File: src/rtl/conv_frame_ctrl.sv
`default_nettype none
// ============================================================================
// Module  : conv_frame_ctrl
// Brief   : Frame sequencer for the 2x2 convolution datapath: raster position
//           tracking, line-buffer write control, window-valid and out_valid.
// Revision: 1.0 - initial release
// ============================================================================
module conv_frame_ctrl #(
  parameter int IMG_W    = 8,
  parameter int IMG_H    = 8,
  parameter int PIPE_LAT = 1,
  parameter int CW       = $clog2(IMG_W),
  parameter int RW       = $clog2(IMG_H)
) (
  input  logic          clk,
  input  logic          rst,
  input  logic          start,
  input  logic          in_valid,
  output logic          in_ready,
  output logic          lb_wr_en,
  output logic [CW-1:0] lb_addr,
  output logic          win_valid,
  output logic          out_valid,
  output logic [RW-1:0] row,
  output logic [CW-1:0] col,
  output logic          busy,
  output logic          done
);

  localparam int WCW = (PIPE_LAT > 1) ? $clog2(PIPE_LAT) : 1;
  localparam logic [CW-1:0]  c_col_last  = CW'(IMG_W - 1);
  localparam logic [RW-1:0]  c_row_last  = RW'(IMG_H - 1);
  localparam logic [WCW-1:0] c_wait_last = WCW'(PIPE_LAT - 1);

  typedef enum logic [1:0] {
    S_IDLE  = 2'd0,
    S_RUN   = 2'd1,
    S_FLUSH = 2'd2,
    S_DONE  = 2'd3
  } state_t;

  state_t            r_state;
  state_t            w_state_nxt;
  logic [CW-1:0]     r_col;
  logic [RW-1:0]     r_row;
  logic [WCW-1:0]    r_wait;
  logic [PIPE_LAT-1:0] r_pipe;
  logic              w_accept;
  logic              w_last_px;
  logic              w_win;

  assign in_ready  = (r_state == S_RUN);
  assign w_accept  = in_valid & in_ready;
  assign w_last_px = (r_row == c_row_last) && (r_col == c_col_last);
  // Column 0 never closes a window, so nothing straddles the row wrap.
  assign w_win     = w_accept & (r_row != '0) & (r_col != '0);

  assign lb_wr_en  = w_accept;
  assign lb_addr   = r_col;
  assign win_valid = w_win;
  assign row       = r_row;
  assign col       = r_col;
  assign busy      = (r_state != S_IDLE);
  assign done      = (r_state == S_DONE);
  assign out_valid = r_pipe[PIPE_LAT-1];

  always_comb begin
    w_state_nxt = r_state;
    case (r_state)
      S_IDLE:  if (start) w_state_nxt = S_RUN;
      S_RUN:   if (w_accept && w_last_px) w_state_nxt = S_FLUSH;
      S_FLUSH: if (r_wait == c_wait_last) w_state_nxt = S_DONE;
      S_DONE:  w_state_nxt = S_IDLE;
      default: w_state_nxt = S_IDLE;
    endcase
  end

  always_ff @(posedge clk or negedge rst) begin
    if (!rst) begin
      r_state <= S_IDLE;
    end else begin
      r_state <= w_state_nxt;
    end
  end

  always_ff @(posedge clk or negedge rst) begin
    if (!rst) begin
      r_row  <= '0;
      r_col  <= '0;
      r_wait <= '0;
    end else begin
      if (r_state == S_IDLE && start) begin
        r_row <= '0;
        r_col <= '0;
      end else if (w_accept) begin
        if (r_col == c_col_last) begin
          r_col <= '0;
          r_row <= w_last_px ? '0 : r_row + 1'b1;
        end else begin
          r_col <= r_col + 1'b1;
        end
      end
      // Counts FLUSH cycles; held at zero elsewhere so each flush starts clean.
      if (r_state == S_FLUSH) begin
        r_wait <= r_wait + 1'b1;
      end else begin
        r_wait <= '0;
      end
    end
  end

  generate
    if (PIPE_LAT == 1) begin : g_pipe_one
      always_ff @(posedge clk or negedge rst) begin
        if (!rst) begin
          r_pipe <= '0;
        end else begin
          r_pipe <= w_win;
        end
      end
    end else begin : g_pipe_multi
      always_ff @(posedge clk or negedge rst) begin
        if (!rst) begin
          r_pipe <= '0;
        end else begin
          r_pipe <= {r_pipe[PIPE_LAT-2:0], w_win};
        end
      end
    end
  endgenerate

endmodule
`default_nettype wire

File: config.mk
export PLATFORM = ihp-sg13g2
export DESIGN_NAME = conv_frame_ctrl
export DESIGN_NICKNAME = d
export VERILOG_FILES = /design/src/rtl/conv_frame_ctrl.sv
export SDC_FILE = /design/constraint.sdc
export NUM_CORES = 1
export LEC_CHECK = 0
export ABC_AREA = 1
export BUFFER_PORTS_ARGS = -buffer_cell sg13g2_buf_2
export CORE_AREA = 18 18 81 84
export CTS_BUF_LIST = sg13g2_buf_8 sg13g2_buf_16
export CTS_CLUSTER_DIAMETER = 40
export DETAILED_ROUTE_END_ITERATION = 7
export DIE_AREA = 0 0 99 102
export PLACE_DENSITY = 0.53
export SYNTH_ARGS = -nofsm -noshare
export SYNTH_HDL_FRONTEND = slang
export SYNTH_SLANG_ARGS = --single-unit
File: constraint.sdc
create_clock -name clk -period 1.2 [get_ports clk]
set_clock_uncertainty 0.2 [all_clocks]
set_input_delay 0.18 -clock clk [delete_from_list [all_inputs] [get_ports clk]]
set_output_delay 0.18 -clock clk [all_outputs]
set_load 0.01 [all_outputs]
==> results of run 1 <==
what timing repair did:
item	in CTS	in global routing
endpoints found under the setup margin	0	1
gates resized for setup	0	1
setup buffers	0	1
metal layers:
layer,GRT usage,up-vias,share of wire
Metal5,0,-,0
Metal2,0.0616,193,0.49
Metal1,-,249,-
Metal3,0.0487,4,0.50
Metal4,0,0,0.0071
path summary, 6_finish.rpt:
| kind | from | to | slack, ns | cells past startpoint |
|---|---|---|---|---|
| min reg2reg | r_wait | r_wait | 0.08 | 1 |
| min | r_wait | r_wait | 0.08 | 1 |
| min in group asynchronous | rst | out_valid | 0.11 | 1 |
| max in group asynchronous | rst | r_state[0] | 0.51 | 2 |
| max reg2reg | r_state[1] | r_state[1] | 0.11 | 8 |
| max | r_state[1] | win_valid | 0.07 | 6 |
stage by stage:
step | worst slack (ns) | TNS [ns] | cell area [um^2]
6_report | 0.0701 | 0 | 1160
5_1_grt | -0.00619 | -0.00619 | 1160
4_1_cts | 0.00894 | 0 | 1140
3_5_place_dp | 0.155 | 0 | 1070
3_3_place_gp | 0.159 | 0 | 1070
2_1_floorplan | 0.227 | 0 | 918
registers in the layout (all words and copies together) (netlist names):
register,count
out_valid,1
r_state,2
r_wait,1
col,3
row,3
cell families after synthesis:
| group | count (synthesis) |
|---|---|
| AO/OA/AOI/OAI | 9 |
| flip-flops | 10 |
| AND/OR/NAND/NOR | 31 |
| buffers and inverters | 14 |
synth_stat cells (all sizes together):
cell type | number | area share
inv | 11 | 0.075
a21oi | 5 | 0.049
nor2b | 2 | 0.024
o21ai | 3 | 0.030
nand2 | 14 | 0.12
nor2 | 9 | 0.071
nor3 | 3 | 0.030
dfrbpq | 10 | 0.53
buf | 3 | 0.024
nand3b | 1 | 0.014
a22oi | 1 | 0.012
nand3 | 2 | 0.020
power groups by stage:
stage,sequential (uW),clock [uW],combinational [uW]
finish,635,264,367
global route,646,287,421
CTS,636,270,370
detailed placement,640,0,366
global placement,638,0,371
floorplan,641,0,212
layout make-up:
cell class / count / area (um^2) / area share
timing repair buffer: 21 / 185 / 0.160
clock buffer: 3 / 70.8 / 0.0610
sequential: 10 / 490 / 0.423
multi-input combinational: 40 / 345 / 0.297
inverter: 11 / 68.9 / 0.0595
==> reports/metrics.yaml, run 1 <==
run_status:
  status: "complete, no violations"
cts:
  cts_buffer_depth: 2
  numCtsBuffers: 3
  clockRootBuffer: "buf_8"
  hold_buffers: 0
  cts_tree: "done"
  htreeDepth: 1
  clk_latency_ns: 0.12
  clock_sinks: 10
  clk_pin_slew_worst_paths_ns: 0.02
worst_setup_path:
  critPathLaunchType: "flop"
  path_buf_inv: 3
  required_ns: 0.82
  worstPathCellList: "inv_4, nand2_2, nor2b_2, inv_2, nor3_2, buf_2"
  cp_top_family: "simple AND/OR/NAND/NOR gates"
  critPathMaxStageDelay_ns: 0.20
  crit_type: "reg2out"
  end_kind: "output pin"
  worstPathArrival_ns: 0.75
  crit_slowest_cell: "dfrbpq_1"
  cp_max_fo: 4
synthesis:
  ys_seq_area_frac: 0.534
  synth_seq_cells: 10
  synth_mux_area_frac: 0
  synth_cell_type_count: 16
  synth-xor-area-share: 0
  postSynthAreaPerCell_um2: 14.3
  synth_compound_gate_area_share: 0.0909
  ys_warn_count: 1
  syn-cell-area_um2: 918
  syn_inst: 64
  syn-num-nets: 68
  synth_comb_area_leader: "simple AND/OR/NAND/NOR gates"
  synthSimpleGateAreaFrac: 0.277
global_route:
  grt_pass1_wl_mm: 2.94
  grt_max_degree: 8
  antenna_found_initial: 0
  grt_usage: 0.0273
  grt_pass1_vias: 480
  grt_overflow_total: 0
power:
  swShare: 0.273
  p_switching_uw: 345
  power_frac_seq: 0.502
  power_uw: 1270
  clkPwrFrac: 0.208
  power.combinational.fraction: 0.290
  power_per_cell_area_mw_per_mm2: 1090
  leakagePower_uw: 0.180
  intPower_uw: 921
  ir_worst_vdd_mv: 1.97
finish:
  n_fill_cell: 290
  drive_gt1_frac: 0.329
  fin_nets: 91
  layout.cells.non_filler: 85
  final_common_cell: "buf_2"
  area_delta_synth_final_pct: 26.3
  utilization: 0.289
  n_antenna_cell: 0
  final_cell_mix: "buf_2 (18), nand2_1 (12), dfrbpq_1 (10)"
die:
  dieArea_mm2: 0.0101
  num_rows: 17
  tapCellCount: 0
  fp.dieW_um: 99
  coreArea_mm2: 0.00401
  initial_core_util: 0.229
  ioPinCount: 19
  fp.dieH_um: 102
place:
  dp.cells: 81
  place_hpwl_mm: 1.47
  gp_congestion: 0.451
  portBuffers: 18
flow_run:
  max_cap_viol_count: 0
sta:
  min_period_ns: 1.13
  post-route-period-util: 0.942
  setup_viol: 0
  timing.hold.ws_ns: 0.0766
  slew_headroom: 0.918
  slew_violations: 0
  drv_fanout: 0
  fmax_mhz: 885
  worst_pin_slew_ns: 0.206
  hold_violations: 0
drt:
  wl_mm: 1.83
  dr.pass1.iters: 4
  vias_per_cell: 5.25
  route.metal4.wl_um: 13
  wl_metal3_um: 909
  wl_per_cell_um: 21.5
  drt_iter0_drc: 27
  num_vias: 446
  drcViolationCount: 0
  wl_metal2_um: 903
  ant_nets: 0
min_path:
  min_path_type: "reg2reg"
Power figures use the tool's default switching activity.
==> run 2, diff against run 1 <==
--- a/config.mk
+++ b/config.mk
@@ -8,7 +8,7 @@
 export ABC_AREA = 1
 export BUFFER_PORTS_ARGS = -buffer_cell sg13g2_buf_2
 export CORE_AREA = 18 18 81 84
-export CTS_BUF_LIST = sg13g2_buf_8 sg13g2_buf_16
+export CTS_BUF_LIST = sg13g2_buf_16
 export CTS_CLUSTER_DIAMETER = 40
 export DETAILED_ROUTE_END_ITERATION = 7
 export DIE_AREA = 0 0 99 102
==> reports/metrics.yaml, run 2 (same netlist as run 1, synthesis figures left out) <==
die:
  fp.dieH_um: 102  # unchanged
  tapCellCount: 0  # unchanged
  fp.dieW_um: 99  # unchanged
  ioPinCount: 19  # unchanged
  dieArea_mm2: 0.0101  # unchanged
  initial_core_util: 0.229  # unchanged
  num_rows: 17  # unchanged
  coreArea_mm2: 0.00401  # unchanged
finish:
  n_antenna_cell: 0  # unchanged
  n_fill_cell: 285  # was 290
  fin_nets: 91  # unchanged
  final_cell_mix: "buf_2 (18), nand2_1 (12), dfrbpq_1 (10)"  # unchanged
  fin_area_mm2: 0.00122  # was 0.00116 mm^2
  area_delta_synth_final_pct: 33.4  # was 26.3%
  utilization: 0.305  # was 0.289
  final_common_cell: "buf_2"  # unchanged
  drive_gt1_frac: 0.329  # unchanged
  layout.cells.non_filler: 85  # unchanged
sta:
  slew_headroom: 0.919  # was 0.918
  drv_fanout: 0  # unchanged
  setup_viol: 0  # unchanged
  worst_pin_slew_ns: 0.202  # was 0.206 ns
  fmax_mhz: 889  # was 885 MHz
  min_period_ns: 1.12  # was 1.13 ns
  hold_violations: 0  # unchanged
  post-route-period-util: 0.937  # was 0.942
  setup_tns_ns: 0  # unchanged
  slew_violations: 0  # unchanged
  rsz0062_at_grt: "no"
drt:
  dr.pass1.iters: 2  # was 4
  vias_per_cell: 5.20  # was 5.25
  drt_iter0_drc: 22  # was 27
  num_vias: 442  # was 446
  drcViolationCount: 0  # unchanged
  wl_mm: 1.84  # was 1.83 mm
  wl_per_cell_um: 21.7  # was 21.5 um
  ant_nets: 0  # unchanged
cts:
  clk_pin_slew_worst_paths_ns: 0.02  # about the same
  cts_buffer_depth: 2  # unchanged
  cts_tree: "done"  # unchanged
  clock_sinks: 10  # unchanged
  htreeDepth: 1  # unchanged
  numCtsBuffers: 3  # unchanged
  clk_latency_ns: 0.12  # about the same
  clockRootBuffer: "buf_16"  # was buf_8
worst_setup_path:
  reg2reg_depth: 8  # unchanged
  worstPathArrival_ns: 0.74  # was 0.75 ns
  critPathLaunchType: "flop"  # unchanged
  ff2ff_setup_slack_ns: 0.12  # was 0.11 ns
  cp_max_fo: 4  # unchanged
  end_kind: "output pin"  # unchanged
  required_ns: 0.82  # about the same
  crit_type: "reg2out"  # unchanged
place:
  dp.cells: 81  # unchanged
  gp_congestion: 0.451  # unchanged
  dpl-instance-area_mm2: 0.00107  # unchanged
  portBuffers: 18  # unchanged
  place_hpwl_mm: 1.47  # unchanged
flow_run:
  max_cap_viol_count: 0  # unchanged
global_route:
  antenna_found_initial: 0  # unchanged
  grt_pass1_vias: 482  # was 480
  grt_usage: 0.0275  # was 0.0273
  grt_pass1_wl_mm: 2.92  # was 2.94 mm
  grt_overflow_total: 0  # unchanged
  grt_max_degree: 8  # unchanged
min_path:
  hold_depth: 1  # unchanged
  min_path_type: "reg2reg"  # unchanged
power:
  power_per_cell_area_mw_per_mm2: 1200  # was 1090 mW/mm^2
  ir_worst_vdd_mv: 2.64  # was 1.97 mV
  leakagePower_uw: 0.178  # was 0.180 uW
run_status:
  status: "complete, no violations"  # unchanged
-- run 2: final cells by class --
cell class / count / area [um^2] / share of cell area
Timing Repair Buffer: 21 / 185 / 0.151
Clock buffer: 3 / 136 / 0.111
Sequential cell: 10 / 490 / 0.400
Inverter: 11 / 68.9 / 0.0563
Multi-Input combinational cell: 40 / 345 / 0.281
-- run 2: metrics by stage --
step | hold slack, ns | power (uW) | worst slack (ns)
finish | 0.0811 | 1470 | 0.0756
global route | 0.106 | 1560 | 0.00153
CTS | 0.0794 | 1480 | 0.0139
detailed placement | 0.0739 | 1010 | 0.155
global placement | 0.0729 | 1010 | 0.159
floorplan | 0.0530 | 853 | 0.227
-- run 2: timing repair --
item / CTS / global route
gates resized for setup: 0 / 1
setup buffers: 0 / 1
setup endpoints to repair: 0 / 1
hold buffers: 0 / 0
-- run 2: where the power goes --
part / switching (uW) / internal [uW] / total (uW)
clock network: 110 / 363 / 473
logic: 208 / 158 / 366
registers: 55.0 / 580 / 635
-- run 2: worst paths after layout --
check,from,end
max,r_state[1],win_valid
min,r_wait,r_wait
max reg2reg,r_state[1],r_state[1]
min reg2reg,r_wait,r_wait
max in group asynchronous,rst,r_state[0]
min in group asynchronous,rst,out_valid
-- run 2: routing by layer --
layer	routed length (um)	track usage	share of wire
Metal2	922	0.0649	0.50
Metal3	907	0.0468	0.49
Metal4	13	0	0.0071
Metal5	0	0	0
-- run 2: worst max-delay path, stage by stage, from the launching register on --
cell      delay, ns
dfrbpq_1       0.20
inv_4          0.03
nand2_2        0.06
nor2b_2        0.09
inv_2          0.06
nor3_2         0.08
buf_2          0.10
==> run 3, diff against run 2 <==
--- a/config.mk
+++ b/config.mk
@@ -7,11 +7,11 @@
 export LEC_CHECK = 0
 export ABC_AREA = 1
 export BUFFER_PORTS_ARGS = -buffer_cell sg13g2_buf_2
-export CORE_AREA = 18 18 81 84
+export CORE_AREA = 20 20 83 86
 export CTS_BUF_LIST = sg13g2_buf_16
 export CTS_CLUSTER_DIAMETER = 40
 export DETAILED_ROUTE_END_ITERATION = 7
-export DIE_AREA = 0 0 99 102
+export DIE_AREA = 0 0 103 106
 export PLACE_DENSITY = 0.53
 export SYNTH_ARGS = -nofsm -noshare
 export SYNTH_HDL_FRONTEND = slang
==> reports/metrics.yaml, run 3 (same netlist as run 1, synthesis figures left out) <==
worst_setup_path:
  crit_slowest_cell: "dfrbpq_2"  # was dfrbpq_1
  worstPathCellList: "inv_4, nand2_2, nor2b_2, inv_2, nor3_2, buf_2"  # unchanged
  required_ns: 0.82  # about the same
  end_kind: "output pin"  # unchanged
  cp_max_fo: 4  # unchanged
  critPathMaxStageDelay_ns: 0.19  # was 0.20 ns
  crit_type: "reg2out"  # unchanged
  worstPathArrival_ns: 0.75  # was 0.74 ns
  rr_startpoint: "col[1]"  # was r_state[1]
  critPathLaunchType: "flop"  # unchanged
  reg2reg_depth: 6  # was 8
  critPathLaunch: "r_state[1]"  # unchanged
  r2r_end: "r_state[1]"  # unchanged
  ff2ff_setup_slack_ns: 0.17  # was 0.12 ns
  critPathCapture: "win_valid"  # unchanged
place:
  dp.cells: 80  # was 81
  place_hpwl_mm: 1.44  # was 1.47 mm
  portBuffers: 18  # unchanged
  gp_congestion: 0.494  # was 0.451
global_route:
  antenna_found_initial: 0  # unchanged
  grt_usage: 0.0278  # was 0.0275
  grt_overflow_total: 0  # unchanged
  grtUsagemetal3: 0.0477  # was 0.0468
  metal4_usage: 0  # unchanged
  grt.busiest_layer: "Metal2"  # unchanged
  grt_max_degree: 8  # unchanged
  grt_pass1_wl_mm: 3.04  # was 2.92 mm
  grt_use_metal2: 0.0662  # was 0.0649
  grt_pass1_vias: 490  # was 482
die:
  coreArea_mm2: 0.00377  # was 0.00401 mm^2
  fp.dieW_um: 103  # was 99 um
  fp.dieH_um: 106  # was 102 um
  dieArea_mm2: 0.0109  # was 0.0101 mm^2
  tapCellCount: 0  # unchanged
  initial_core_util: 0.243  # was 0.229
  ioPinCount: 19  # unchanged
  num_rows: 16  # was 17
cts:
  clk_pin_slew_worst_paths_ns: 0.02  # about the same
  numCtsBuffers: 3  # unchanged
  cts_tree: "done"  # unchanged
  cts_buffer_depth: 2  # unchanged
  clk_latency_ns: 0.12  # about the same
  hold_buffers: 0  # unchanged
  clockRootBuffer: "buf_16"  # unchanged
  clock_sinks: 10  # unchanged
  htreeDepth: 1  # unchanged
sta:
  setup_tns_ns: 0  # unchanged
  rsz0062_at_grt: "no"  # unchanged
  min_period_ns: 1.13  # was 1.12 ns
  worst_pin_slew_ns: 0.196  # was 0.202 ns
  timing.hold.ws_ns: 0.0786  # was 0.0811 ns
  slew_headroom: 0.922  # was 0.919
  setup_viol: 0  # unchanged
  drv_fanout: 0  # unchanged
  post-route-period-util: 0.941  # was 0.937
  slew_violations: 0  # unchanged
  hold_violations: 0  # unchanged
  fmax_mhz: 886  # was 889 MHz
drt:
  num_vias: 459  # was 442
  wl_mm: 1.84  # unchanged
  drcViolationCount: 0  # unchanged
  dr.pass1.iters: 4  # was 2
  drt_iter0_drc: 9  # was 22
  ant_nets: 0  # unchanged
  wl_per_cell_um: 21.9  # was 21.7 um
  vias_per_cell: 5.46  # was 5.20
finish:
  final_common_cell: "buf_2"  # unchanged
  drive_gt1_frac: 0.357  # was 0.329
  layout.cells.non_filler: 84  # was 85
  fin_nets: 90  # was 91
  area_delta_synth_final_pct: 33.0  # was 33.4%
  n_antenna_cell: 0  # unchanged
  final_cell_mix: "buf_2 (18), nand2_1 (12), nor2_1 (9)"  # was buf_2 (18), nand2_1 (12), dfrbpq_1 (10)
power:
  power_per_cell_area_mw_per_mm2: 1220  # was 1200 mW/mm^2
  leakagePower_uw: 0.164  # was 0.178 uW
  ir_worst_vdd_mv: 4.02  # was 2.64 mV
run_status:
  status: "complete, no violations"  # unchanged
flow_run:
  max_cap_viol_count: 0  # unchanged
min_path:
  min_path_type: "reg2reg"  # unchanged
[run 3: changes by cell type in the layout (fill, tap and decap cells not counted), sizes merged]
cell  previous run  this run
buf             24        23
[run 3: power breakdown]
group | internal, uW | switching, uW | total (uW)
logic | 157 | 211 | 368
registers | 586 | 59.4 | 645
clock network | 363 | 109 | 472
total | 1110 | 379 | 1490
[run 3: timing repair]
item	4_1_cts	5_1_grt
endpoints found under the setup margin	0	1
gates resized for setup	0	3
setup buffers	0	1
endpoints found under the hold margin	0	0
[run 3: layer usage]
layer | wire [um] | share of wire | up-vias
Metal2 | 881 | 0.48 | 212
Metal4 | 8 | 0.0043 | 0
Metal1 | - | - | 245
Metal5 | 0 | 0 | -
Metal3 | 952 | 0.52 | 2
[run 3: worst min path at each step]
stage | from | end | slack, ns | cells after the start
6_report | r_wait | r_wait | 0.08 | 1
5_1_grt | rst | r_state[1] | 0.1 | 1
4_1_cts | r_wait | r_wait | 0.08 | 1
3_5_place_dp | r_wait | r_wait | 0.08 | 1
3_3_place_gp | r_wait | r_wait | 0.07 | 1
2_1_floorplan | r_wait | r_wait | 0.05 | 1
[run 3: final cells by class]
type,count,area (um^2)
Inverter,11,68.9
Fill cell,260,2550
Sequential cell,10,494
Multi-Input combinational cell,40,345
Clock buffer,3,136
Timing Repair Buffer,20,178
[run 3: metrics by stage]
step / area (um^2) / util / power [uW] / worst slack, ns
finish: 1220 / 0.324 / 1490 / 0.0714
CTS: 1200 / 0.319 / 1490 / 0.0115
detailed placement: 1070 / 0.283 / 1010 / 0.148
floorplan: 918 / - / 853 / 0.227
global route: 1220 / 0.324 / 1580 / 0.00701
global placement: 1070 / 0.283 / 1010 / 0.162
[run 3: worst max-delay path, delay by kind of cell, from the launching register on]
kind	cells	cell delay [ns]
flip-flops	1	0.19
AND/OR/NAND/NOR	3	0.24
buffers and inverters	3	0.20
